==> src/rtl/seven_seg_pkg.sv <==
// Shared types and constants for the eight-digit common-anode scanner.
package seven_seg_pkg;

  localparam logic [6:0] SEG_BLANK = 7'h7F;
  localparam logic [7:0] AN_OFF    = 8'hFF;

  // Active-low {G,F,E,D,C,B,A}, entry 15 first so that HEX_SEG[n] decodes nibble n.
  localparam logic [15:0][6:0] HEX_SEG = {
    7'h0E, 7'h06, 7'h21, 7'h46, 7'h03, 7'h08, 7'h10, 7'h00,
    7'h78, 7'h02, 7'h12, 7'h19, 7'h30, 7'h24, 7'h79, 7'h40
  };

  typedef struct packed {
    logic [31:0] data;
    logic [7:0]  en;
    logic [7:0]  dp;
  } disp_word_t;

endpackage

==> src/rtl/hex7_decode.sv <==
// Combinational nibble to active-low seven-segment pattern.
module hex7_decode
  import seven_seg_pkg::*;
(
  input  logic [3:0] i_nibble,
  output logic [6:0] o_seg
);

  assign o_seg = HEX_SEG[i_nibble];

endmodule

==> src/rtl/seven_seg_scanner.sv <==
// Eight-digit multiplexed display driver: load port, pending/active word, slot/digit counters
// and a registered output stage so anode and segments always switch on the same edge.
module seven_seg_scanner
  import seven_seg_pkg::*;
#(
  parameter int DIV   = 100000,
  parameter int GUARD = 2
) (
  input  logic        clk,
  input  logic        rst_n,
  input  logic        load_valid,
  output logic        load_ready,
  input  logic [31:0] load_data,
  input  logic [7:0]  load_en,
  input  logic [7:0]  load_dp,
  output logic [6:0]  seg,
  output logic        dp,
  output logic [7:0]  an,
  output logic        frame_tick
);

  localparam int SLOT_W = (DIV > 1) ? $clog2(DIV) : 1;

  logic [SLOT_W-1:0] r_slot;
  logic [2:0]        r_digit;
  disp_word_t        r_act;
  disp_word_t        r_pend;
  logic              r_pend_full;
  logic [6:0]        r_seg;
  logic              r_dp;
  logic [7:0]        r_an;
  logic              r_frame_tick;

  logic              w_slot_wrap;
  logic              w_frame_wrap;
  logic              w_pre_wrap;
  logic              w_blank;
  logic [3:0]        w_nibble;
  logic [6:0]        w_seg;

  assign w_slot_wrap  = (r_slot == SLOT_W'(DIV - 1));
  assign w_frame_wrap = w_slot_wrap && (r_digit == 3'd7);
  assign w_pre_wrap   = (r_slot == SLOT_W'(DIV - 2)) && (r_digit == 3'd7);
  assign w_blank      = (r_slot < SLOT_W'(GUARD)) || !r_act.en[r_digit];
  assign w_nibble     = r_act.data[{r_digit, 2'b00} +: 4];

  hex7_decode u_dec (
    .i_nibble (w_nibble),
    .o_seg    (w_seg)
  );

  always_ff @(posedge clk or negedge rst_n) begin
    if (!rst_n) begin
      r_slot  <= '0;
      r_digit <= '0;
    end else if (w_slot_wrap) begin
      r_slot  <= '0;
      r_digit <= r_digit + 3'd1;
    end else begin
      r_slot  <= r_slot + SLOT_W'(1);
    end
  end

  // Pending word is only replaced while empty, so a commit and a transfer never coincide.
  always_ff @(posedge clk or negedge rst_n) begin
    if (!rst_n) begin
      r_act       <= '0;
      r_pend      <= '0;
      r_pend_full <= 1'b0;
    end else if (r_pend_full) begin
      if (w_frame_wrap) begin
        r_act       <= r_pend;
        r_pend_full <= 1'b0;
      end
    end else if (load_valid) begin
      r_pend      <= '{data: load_data, en: load_en, dp: load_dp};
      r_pend_full <= 1'b1;
    end
  end

  // frame_tick is set one edge early so that it is high exactly during the wrap cycle.
  always_ff @(posedge clk or negedge rst_n) begin
    if (!rst_n) begin
      r_an         <= AN_OFF;
      r_seg        <= SEG_BLANK;
      r_dp         <= 1'b1;
      r_frame_tick <= 1'b0;
    end else begin
      r_frame_tick <= w_pre_wrap;
      if (w_blank) begin
        r_an  <= AN_OFF;
        r_seg <= SEG_BLANK;
        r_dp  <= 1'b1;
      end else begin
        r_an  <= ~(8'b1 << r_digit);
        r_seg <= w_seg;
        r_dp  <= ~r_act.dp[r_digit];
      end
    end
  end

  assign load_ready = ~r_pend_full;
  assign seg        = r_seg;
  assign dp         = r_dp;
  assign an         = r_an;
  assign frame_tick = r_frame_tick;

endmodule

==> config.mk <==
export PLATFORM = ihp-sg13g2
export DESIGN_NAME = seven_seg_scanner
export DESIGN_NICKNAME = d
export VERILOG_FILES = /design/src/rtl/seven_seg_pkg.sv /design/src/rtl/hex7_decode.sv /design/src/rtl/seven_seg_scanner.sv
export SDC_FILE = /design/constraint.sdc
export NUM_CORES = 1
export LEC_CHECK = 0
export BUFFER_PORTS_ARGS = -buffer_cell sg13g2_buf_2
export CAP_MARGIN = 20
export CORE_MARGIN = 17
export CORE_UTILIZATION = 40
export DETAILED_ROUTE_END_ITERATION = 8
export GPL_TIMING_DRIVEN = 0
export PLACE_DENSITY = 0.72
export SLEW_MARGIN = 10
export SYNTH_ARGS = -nofsm -noshare
export SYNTH_HDL_FRONTEND = slang
export SYNTH_SLANG_ARGS = --single-unit
export TNS_END_PERCENT = 30
==> constraint.sdc <==
create_clock -name clk -period 1.4 [get_ports clk]
set_input_delay 0.07 -clock clk [delete_from_list [all_inputs] [get_ports clk]]
set_output_delay 0.07 -clock clk [all_outputs]
set_load 0.005 [all_outputs]
==> metrics.csv, run 1 <==
metric,value,unit
Syn Inst Count,456,
Max rail drop VDD,8.82,mV
Slew Limit Fails,0,
register area,6580,sq um
fin crit period,1620,ps
Hold Fails Final Rpt,0,
Clock Pin Slew Worst Setup and Hold Paths,20,ps
dpl cells,565,
gr busiest metal,Metal2,
Clock Sink Count,134,
Residual DRC,0,
# diodes,0,
Ports,69,
die extent in x,198,microns
Worst-Skew Late Latency,370,ps
Post-synth top cells,"134 x dfrbpq_1, 93 x mux2_1, 27 x inv_1",
RSZ-0062 raised after global routing,true,
"count leader, synth",dfrbpq_1,
ranking of synthesized cells by area,"dfrbpq_1 61%, mux2_1 16%, mux4_1 1.8%, nand2_1 1.7%, mux2_2 1.7%",
Startpoint Class,flip-flop,
Starting Density,0.415,
syn avg cell area,23.7,sq um
failing checks,"fanout limit, setup timing",
ANT nets after route,0,
Die Height,198,microns
Critical Path Fanout Max,8,
routability cong.,0.508,
"Cell Count, Final, Fillers Out",715,
skew final,19.8,ps
fin crit share,1.16,
Synth Cell Area,10800,sq um
relative max-transition margin,0.883,
largest area contributor in the netlist,dfrbpq_1,
Final Setup Violations,59,
TritonRoute pass-1 iters,5,
DR vias/cell,6.27,
Yosys Warn Count,1,
GR Layer Usage Metal4,0,
vias in the first global route,4607,
worst path required time,1650,ps
sequential area share after synthesis,0.608,
worst hold path type,in -> async,
Worst setup EP type,flip-flop,
Via Count,4480,
status,"complete, but fails checks",
Core ar.,26000,sq um
min setup slack post-route,-224,ps
post-DP HPWL,14100,microns
wire per inst,30.6,microns
fill count,1215,
initial antenna violation count,0,
share of cells above drive strength 1,0.281,
Metal3 GRT Util,0.114,
Area Growth Syn to Fin,38.4,%
Netlist cell types,33,
GRT Metal2 Usage,0.175,
actual slew at the worst max-slew pin,293,ps
pin count of the biggest net entering global routing,17,
all-layer global routing usage,0.0707,
total power,10.3,mW
root buffer cell,buf_8,
detailed-route wire length,21900,microns
footprint of the multi-input gates,3740,sq um
Port Buffers,68,
initial drt markers,204,
Most used DFF post-synth,dfrbpq_1,
CTS tree,built,
fmax,616,MHz
final net count,761,
grt total ovfl,0,
Max-cap violations,0,
Leak,849,nW
"Net Count, Synth",507,
Rows,42,
CTS Buf Count,49,
post-place setup slack,-1080,ps
max-fanout violation count,1,
tap cells,0,
first-pass GRT wire length,31800,microns
Synth top area share,0.608,
Setup CP Type,reg -> reg,
CTS HTree Levels,5,
#FFs+latches synth,134,
pwr dens,691,nW/um^2
full die area,39300,sq um
CTS max path bufs,3,
Crit path arrival time,1870,ps
[final timing paths]
| path | start | end | slack (ps) | depth (start not counted) |
|---|---|---|---|---|
| hold / removal | rst_n | r_pend[26] | 9 | 2 |
| setup / recovery | r_slot[8] | r_act[32] | -220 | 10 |
| hold reg to reg | r_slot[0] | r_slot[0] | 270 | 1 |
| min in group clk | load_data[28] | r_pend[44] | 250 | 3 |
| max in group asynchronous | rst_n | an[4] | 410 | 6 |
| setup reg to reg | r_slot[8] | r_act[32] | -220 | 10 |
[cells in the final DEF, fill, tap and decap left out, types with 2 or more instances in the layout]
cell type      count
buf_2             86
and2_1             8
mux2_2             9
dfrbpq_2           6
and2_2             2
buf_1             73
inv_2              3
a21o_2             2
nand2_1           22
nor4_1             3
buf_4              4
and3_1             2
and4_1             5
nor3_1             5
and3_2             2
nor2_1            18
xor2_1             6
buf_8             48
or3_1              3
inv_1             30
dfrbpq_1         128
a221oi_1           8
nand3_1           12
nand2_2            3
nand4_1            6
a22oi_1            3
buf_16            25
or4_1              2
a21o_1             2
nor2_2             2
mux2_1            93
o21ai_1            6
dlygate4sd3_1     49
nor4_2             5
a21oi_1            6
xnor2_1           12
mux4_1             5
nand2b_1           6
[cell families after synthesis]
kind of cell	Yosys count	share of synthesized area
and+or+nand+nor	110	0.0943
buffers and inverters	59	0.0533
DFF	134	0.608
muxes	107	0.191
xor gates and xnor gates	18	0.0242
AOI/OAI and AO/OA	28	0.0294
[where the power goes]
group	switching [mW]	internal [mW]
sequential	0.0265	5.24
combinational	0.0845	0.147
clock	1.42	3.40
[metal layers]
| layer | wire (microns) | part of all wire |
|---|---|---|
| Metal3 | 9310 | 0.43 |
| Metal2 | 11600 | 0.53 |
| Metal4 | 953 | 0.044 |
| Metal5 | 16 | 0.00073 |
[worst max-delay path, stage by stage, from the launching register on]
cell and delay, ps:
dfrbpq_2 180, or4_1 220, nor4_2 120, and4_1 180, and2_2 130, and4_1 160, buf_8 90, buf_1 100
buf_8 100, buf_16 80, mux2_1 160
[state kept, by name, summed over array words and instances (netlist names)]
signal / cells
an: 8
dp: 1
frame_tick: 1
r_act: 48
r_digit: 3
r_pend: 48
r_pend_full: 1
r_slot: 17
seg: 7
[timing repair]
item,4_1_cts,5_1_grt
setup buffers,27,40
setup endpoints to repair,85,86
cloned,0,0
pin swaps,7,27
hold buffers,49,0
hold endpoints to repair,49,0
gates resized for setup,47,51
[area by class of cell]
| type | count | share of cell area |
|---|---|---|
| Buffer | 24 | 0.0267 |
| Clock buffer | 50 | 0.101 |
| Clock inverter | 6 | 0.00219 |
| Inverter | 27 | 0.0102 |
| Multi-Input combinational cell | 263 | 0.251 |
| Sequential cell | 134 | 0.440 |
| Timing Repair Buffer | 211 | 0.169 |
[metrics by stage]
stage / hold WS, ps / TNS [ps] / util / area [sq um]
final: 9.39 / -9890 / 0.575 / 14900
after global routing: -18.0 / -13060 / 0.575 / 14900
after detailed placement: 259 / -41050 / 0.451 / 11700
after floorplan: 167 / -4510 / - / 10800
after global placement: 258 / -66940 / 0.439 / 11400
after CTS: 12.4 / -16680 / 0.558 / 14500
(Power assumes the default switching activity.)
==> inputs of run 2 (changes only) <==
- HOLD_SLACK_MARGIN: unset -> 0.05
==> run 2 against run 1 <==
Fmax shrank 0.30%. The flow still finishes with violations (fanout limit, setup timing). Critical path depth stayed put. Largest cell class unchanged. Critical path type unchanged. Flip-flop and latch count is the same.
==> metrics.csv, run 2 (synthesis gave the netlist of run 1 again) <==
metric,value,unit,change
Setup CP Type,reg -> reg,,
worst path required time,1650,ps,about the same
tap cells,0,,unchanged
Area Growth Syn to Fin,38.6,%,
Via Count,4485,,+0.11%
"commonest non-fill, non-tap cell in the layout",dfrbpq_1,,
Max-cap violations,0,,unchanged
first-pass GRT wire length,31800,microns,unchanged
vias in the first global route,4612,,+0.11%
all-layer global routing usage,0.0707,,unchanged
dpl cells,565,,unchanged
Die Height,198,microns,unchanged
Core ar.,26000,sq um,unchanged
Residual DRC,0,,unchanged
full die area,39300,sq um,unchanged
design area,15000,sq um,+0.12%
"Cell Count, Final, Fillers Out",716,,+0.14%
max-fanout violation count,1,,unchanged
Max rail drop VDD,8.82,mV,about the same
initial antenna violation count,0,,unchanged
Hold Fails Final Rpt,0,,unchanged
largest stage delay on the critical path,220,ps,about the same
CTS HTree Levels,5,,unchanged
Startpoint Class,flip-flop,,
status,"complete, but fails checks",,
CTS tree,built,,
skew final,19.0,ps,-0.836 ps
# diodes,0,,unchanged
TritonRoute pass-1 iters,5,,unchanged
post-DP HPWL,14100,microns,unchanged
Critical Path Fanout Max,8,,unchanged
ANT nets after route,0,,unchanged
actual slew at the worst max-slew pin,303,ps,+10.3 ps
Clock Pin Slew Worst Setup and Hold Paths,20,ps,about the same
Worst-Skew Late Latency,370,ps,about the same
min setup slack post-route,-229,ps,-4.91 ps
RSZ-0062 raised after global routing,true,,
Post-Place Cell Area,11700,sq um,unchanged
share of cells above drive strength 1,0.282,,+0.00100
Slew Limit Fails,0,,unchanged
fmax,614,MHz,-0.30%
CP bufs+invs,4,,unchanged
fin crit period,1630,ps,+4.91 ps
failing checks,"fanout limit, setup timing",,
Ports,69,,unchanged
initial drt markers,194,,-4.9%
Util after Layout,0.576,,+0.000698
Worst setup EP type,flip-flop,,
Crit path arrival time,1880,ps,about the same
worst hold path type,in -> reg,,
pwr dens,691,nW/um^2,about the same
root buffer cell,buf_8,,
slowest CP cell,or4_1,,
grt total ovfl,0,,unchanged
routability cong.,0.508,,unchanged
relative max-transition margin,0.879,,-0.00412
pin count of the biggest net entering global routing,17,,unchanged
detailed-route wire length,22000,microns,+0.23%
"commonest cells after routing, fill and taps aside","128 x dfrbpq_1, 93 x mux2_1, 87 x buf_2",,
Leak,848,nW,-0.13%
Port Buffers,68,,unchanged
DR vias/cell,6.26,,about the same
Final Setup Violations,59,,unchanged
"Critical Path, Cell by Cell",or4_1 > nor4_2 > and4_1 > and2_2 > and4_1 > buf_8 > buf_1 > buf_8 > buf_16 > mux2_1,,
final net count,762,,+0.13%
"delay-heaviest family, CP",simple AND/OR/NAND/NOR gates,,
post-place setup slack,-1080,ps,unchanged
CTS Buf Count,49,,unchanged
wire per inst,30.7,microns,about the same
CTS max path bufs,3,,unchanged
Rows,42,,unchanged
die extent in x,198,microns,unchanged
fin crit share,1.16,,+0.00351
final hold slack,253,ps,+244 ps
Starting Density,0.415,,unchanged
Top Registers,"r_act (48), r_pend (48), r_slot (17)",,
total power,10.3,mW,about the same
final setup TNS,-10100,ps,-209 ps
Clock Sink Count,134,,unchanged
-- run 2: cell count changes in the layout (fill, tap and decap cells not counted), sizes merged --
cell         delta
dlygate4sd3     +1
-- run 2: path summary, 6_finish.rpt --
| check | startpoint | endpoint | slack, ps | depth (start not counted) |
|---|---|---|---|---|
| worst min register to register | r_slot[0] | r_slot[0] | 270 | 1 |
| min in group asynchronous | rst_n | r_pend[26] | 370 | 3 |
| worst max register to register | r_slot[8] | r_act[32] | -230 | 10 |
| max in group asynchronous | rst_n | an[4] | 140 | 7 |
| worst min-delay path | load_data[3] | r_pend[19] | 250 | 3 |
| worst max-delay path | r_slot[8] | r_act[32] | -230 | 10 |
-- run 2: cell type report --
type                            instances  area [sq um]
Clock buffer                           50          1510
Sequential cell                       134          6580
Buffer                                 24           399
Inverter                               27           152
Timing Repair Buffer                  212          2540
Multi-Input combinational cell        263          3740
Clock inverter                          6          32.7
Fill cell                            1215         11000
-- run 2: timing repair --
item | CTS | global route
gates resized for setup | 47 | 52
endpoints found under the setup margin | 85 | 94
hold endpoints to repair | 50 | 0
hold buffers | 50 | 0
setup buffers | 27 | 40
pin swaps | 7 | 27
-- run 2: tightest hold or removal path: cells and delay by family --
kind	cells	cell delay, ps
multiplexers	1	80
buffers and inverters	2	410
-- run 2: power breakdown --
group	switching (mW)	internal [mW]	total, mW
combinational	0.0845	0.149	0.233
clock	1.43	3.40	4.83
sequential	0.0268	5.24	5.26
-- run 2: per-layer routing --
layer	wire length, microns	global-route usage	up-vias
Metal5	0	0	-
Metal4	951	0	0
Metal3	9310	0.114	164
Metal2	11700	0.175	2092
Metal1	-	-	2229
==> inputs of run 3 (changes only) <==
- PLACE_DENSITY: 0.72 -> 0.7
- clock period: 1.4 -> 1.53 ns (I/O delays scaled with it)
==> run 3 against run 2 <==
The flow still finishes with violations (fanout limit, setup timing). First-iteration DRC count shrank 26%. Count of clock-buffer cells in the layout is the same. Sequential power shrank 8.4%. Clock power shrank 8.9%. Core utilization shrank 0.94 points. Critical path depth grew 1. Die area is the same. Critical endpoint is now r_act[41]. Largest power group unchanged.
==> metrics.csv, run 3 (synthesis gave the netlist of run 1 again) <==
metric,value,unit,change
actual slew at the worst max-slew pin,259,ps,-44.3 ps
Top Registers,"r_act (48), r_pend (48), r_slot (17)",,
tap cells,0,,unchanged
Core ar.,26000,sq um,unchanged
TritonRoute pass-1 iters,4,,-1
worst hold path type,in -> async,,
Via Count,4285,,-4.5%
Ports,69,,unchanged
skew final,9.04,ps,-9.91 ps
Pint,8.04,mW,-8.5%
Die Height,198,microns,unchanged
Clock Pin Slew Worst Setup and Hold Paths,20,ps,about the same
final net count,744,,-2.4%
"Cell Count, Final, Fillers Out",698,,-2.5%
Flop pwr share,0.511,,about the same
failing checks,"fanout limit, setup timing",,
Gate power share,0.023,,about the same
detailed-route wire length,20300,microns,-7.5%
initial drt markers,143,,-26%
Max-cap violations,0,,unchanged
Worst-Skew Late Latency,370,ps,about the same
Metal2 Routed Length,10700,microns,-8.5%
Metal3 WL,9170,microns,-1.5%
"reg-to-reg slack, setup",-110,ps,+120 ps
RSZ-0062 raised after global routing,true,,
Slew Limit Fails,0,,unchanged
largest stage delay on the critical path,220,ps,about the same
CP dominant cell by count,buf_16,,
design area,14700,sq um,-1.6%
fin crit share,1.07,,-0.0903
full die area,39300,sq um,unchanged
Residual DRC,0,,unchanged
routability cong.,0.491,,-3.4%
# diodes,0,,unchanged
fmax,609,MHz,-0.80%
pin count of the biggest net entering global routing,17,,unchanged
Area Growth Syn to Fin,36.3,%,
Crit Reg-Reg Endpoint,r_act[41],,
vias in the first global route,4674,,+1.3%
Starting Density,0.415,,unchanged
pwr dens,641,nW/um^2,-7.2%
worst path required time,1770,ps,+120 ps
slowest CP cell,or4_1,,
Setup CP Type,reg -> reg,,
Sw Ratio,0.147,,-0.00165
NetSw,1.39,mW,-9.7%
Rows,42,,unchanged
CTS max path bufs,3,,unchanged
CTS HTree Levels,5,,unchanged
share of cells above drive strength 1,0.262,,-0.0199
wire per inst,29.1,microns,-5.1%
grt total ovfl,0,,unchanged
all-layer global routing usage,0.0704,,-0.000297
CP bufs+invs,5,,+1
max-fanout violation count,1,,unchanged
dpl cells,567,,+0.35%
relative max-transition margin,0.897,,+0.0177
Metal4 WL,451,microns,-53%
R2R depth,11,,+1
die extent in x,198,microns,unchanged
"commonest cells after routing, fill and taps aside","127 x dfrbpq_1, 93 x mux2_1, 82 x buf_2",,
Port Buffers,68,,unchanged
Post-Place Cell Area,11700,sq um,+0.12%
Hold Fails Final Rpt,0,,unchanged
Clock Sink Count,134,,unchanged
Final Setup Violations,50,,-15%
ANT nets after route,0,,unchanged
status,"complete, but fails checks",,
Worst setup EP type,flip-flop,,
"commonest non-fill, non-tap cell in the layout",dfrbpq_1,,
min setup slack post-route,-112,ps,+117 ps
root buffer cell,buf_8,,
post-DP HPWL,14300,microns,+1.8%
"delay-heaviest family, CP",simple AND/OR/NAND/NOR gates,,
Crit Reg-Reg Startpoint,r_slot[6],,
Leak,855,nW,+0.85%
Critical Path Fanout Max,8,,unchanged
Startpoint Class,flip-flop,,
number of cells on the critical path,11,,+1
fin crit period,1640,ps,+13.2 ps
"Critical Path, Cell by Cell",or4_1 > nor4_2 > and4_1 > and2_2 > and4_1 > buf_8 > buf_16 > buf_16 > buf_16 > buf_16 > mux2_1,,
Max rail drop VDD,9.76,mV,+11%
CTS tree,built,,
initial antenna violation count,0,,unchanged
DR vias/cell,6.14,,-2.0%
first-pass GRT wire length,31800,microns,-0.25%
Crit path arrival time,1890,ps,about the same
final setup TNS,-3860,ps,+6240 ps
Clock Power Share,0.467,,about the same
CTS Buf Count,49,,unchanged
[run 3: changes by cell type in the layout (fill, tap and decap cells not counted), sizes merged]
cell         previous run  this run
buf                   236       219
dlygate4sd3            50        49
[run 3: per-stage QoR]
step | setup WS, ps | utilization | hold slack, ps | power, mW
finish | -112 | 0.566 | 218 | 9.43
global route | -222 | 0.566 | 207 | 9.66
CTS | -193 | 0.558 | 204 | 9.45
detailed placement | -970 | 0.451 | 266 | 4.99
global placement | -349 | 0.439 | 264 | 4.98
floorplan | -7.98 | - | 174 | 4.87
[run 3: what timing repair did]
action                                  4_1_cts  5_1_grt
endpoints found under the setup margin       81       85
setup buffers                                27       21
resized for setup                            45       32
hold buffers                                 49        0
pin swaps                                     8       14
hold endpoints to repair                     49        0
[run 3: worst max-delay path by stage]
| stage | startpoint | end | slack, ps |
|---|---|---|---|
| floorplan | r_slot[11] | r_act[38] | -8 |
| global placement | rst_n | r_pend[5] | -350 |
| detailed placement | r_slot[11] | r_act[40] | -970 |
| CTS | r_slot[8] | r_act[41] | -190 |
| global route | r_slot[6] | r_act[7] | -220 |
| finish | r_slot[6] | r_act[41] | -110 |
[run 3: worst register-to-register path: stages, from the launching register on]
cell and delay [ps]:
dfrbpq_2 180, or4_1 220, nor4_2 140, and4_1 190, and2_2 130, and4_1 160, buf_8 100, buf_16 70
buf_16 60, buf_16 70, buf_16 70, mux2_1 150
[run 3: power by group through the flow]
stage	clock [mW]	combinational, mW	sequential (mW)
after floorplan	0	0.0310	4.84
after global placement	0	0.115	4.86
after detailed placement	0	0.137	4.85
after CTS	4.42	0.216	4.81
after global routing	4.61	0.232	4.82
final	4.40	0.215	4.82
[run 3: layer usage]
metal   global-route usage  share of wire  up-vias
Metal5                   0       0.000049        -
Metal4                   0          0.022        2
Metal3               0.114           0.45       85
Metal2               0.173           0.53     2011
Metal1                   -              -     2187
[run 3: cell type report]
cell class	instances	area [sq um]
fillers	1241	11300
flip-flops and latches	134	6580
multi-input cells	263	3690
repair buffers	193	2330
clock buffers	50	1510
plain buffers	25	419
inverters	27	151
clock inverters	6	32.7
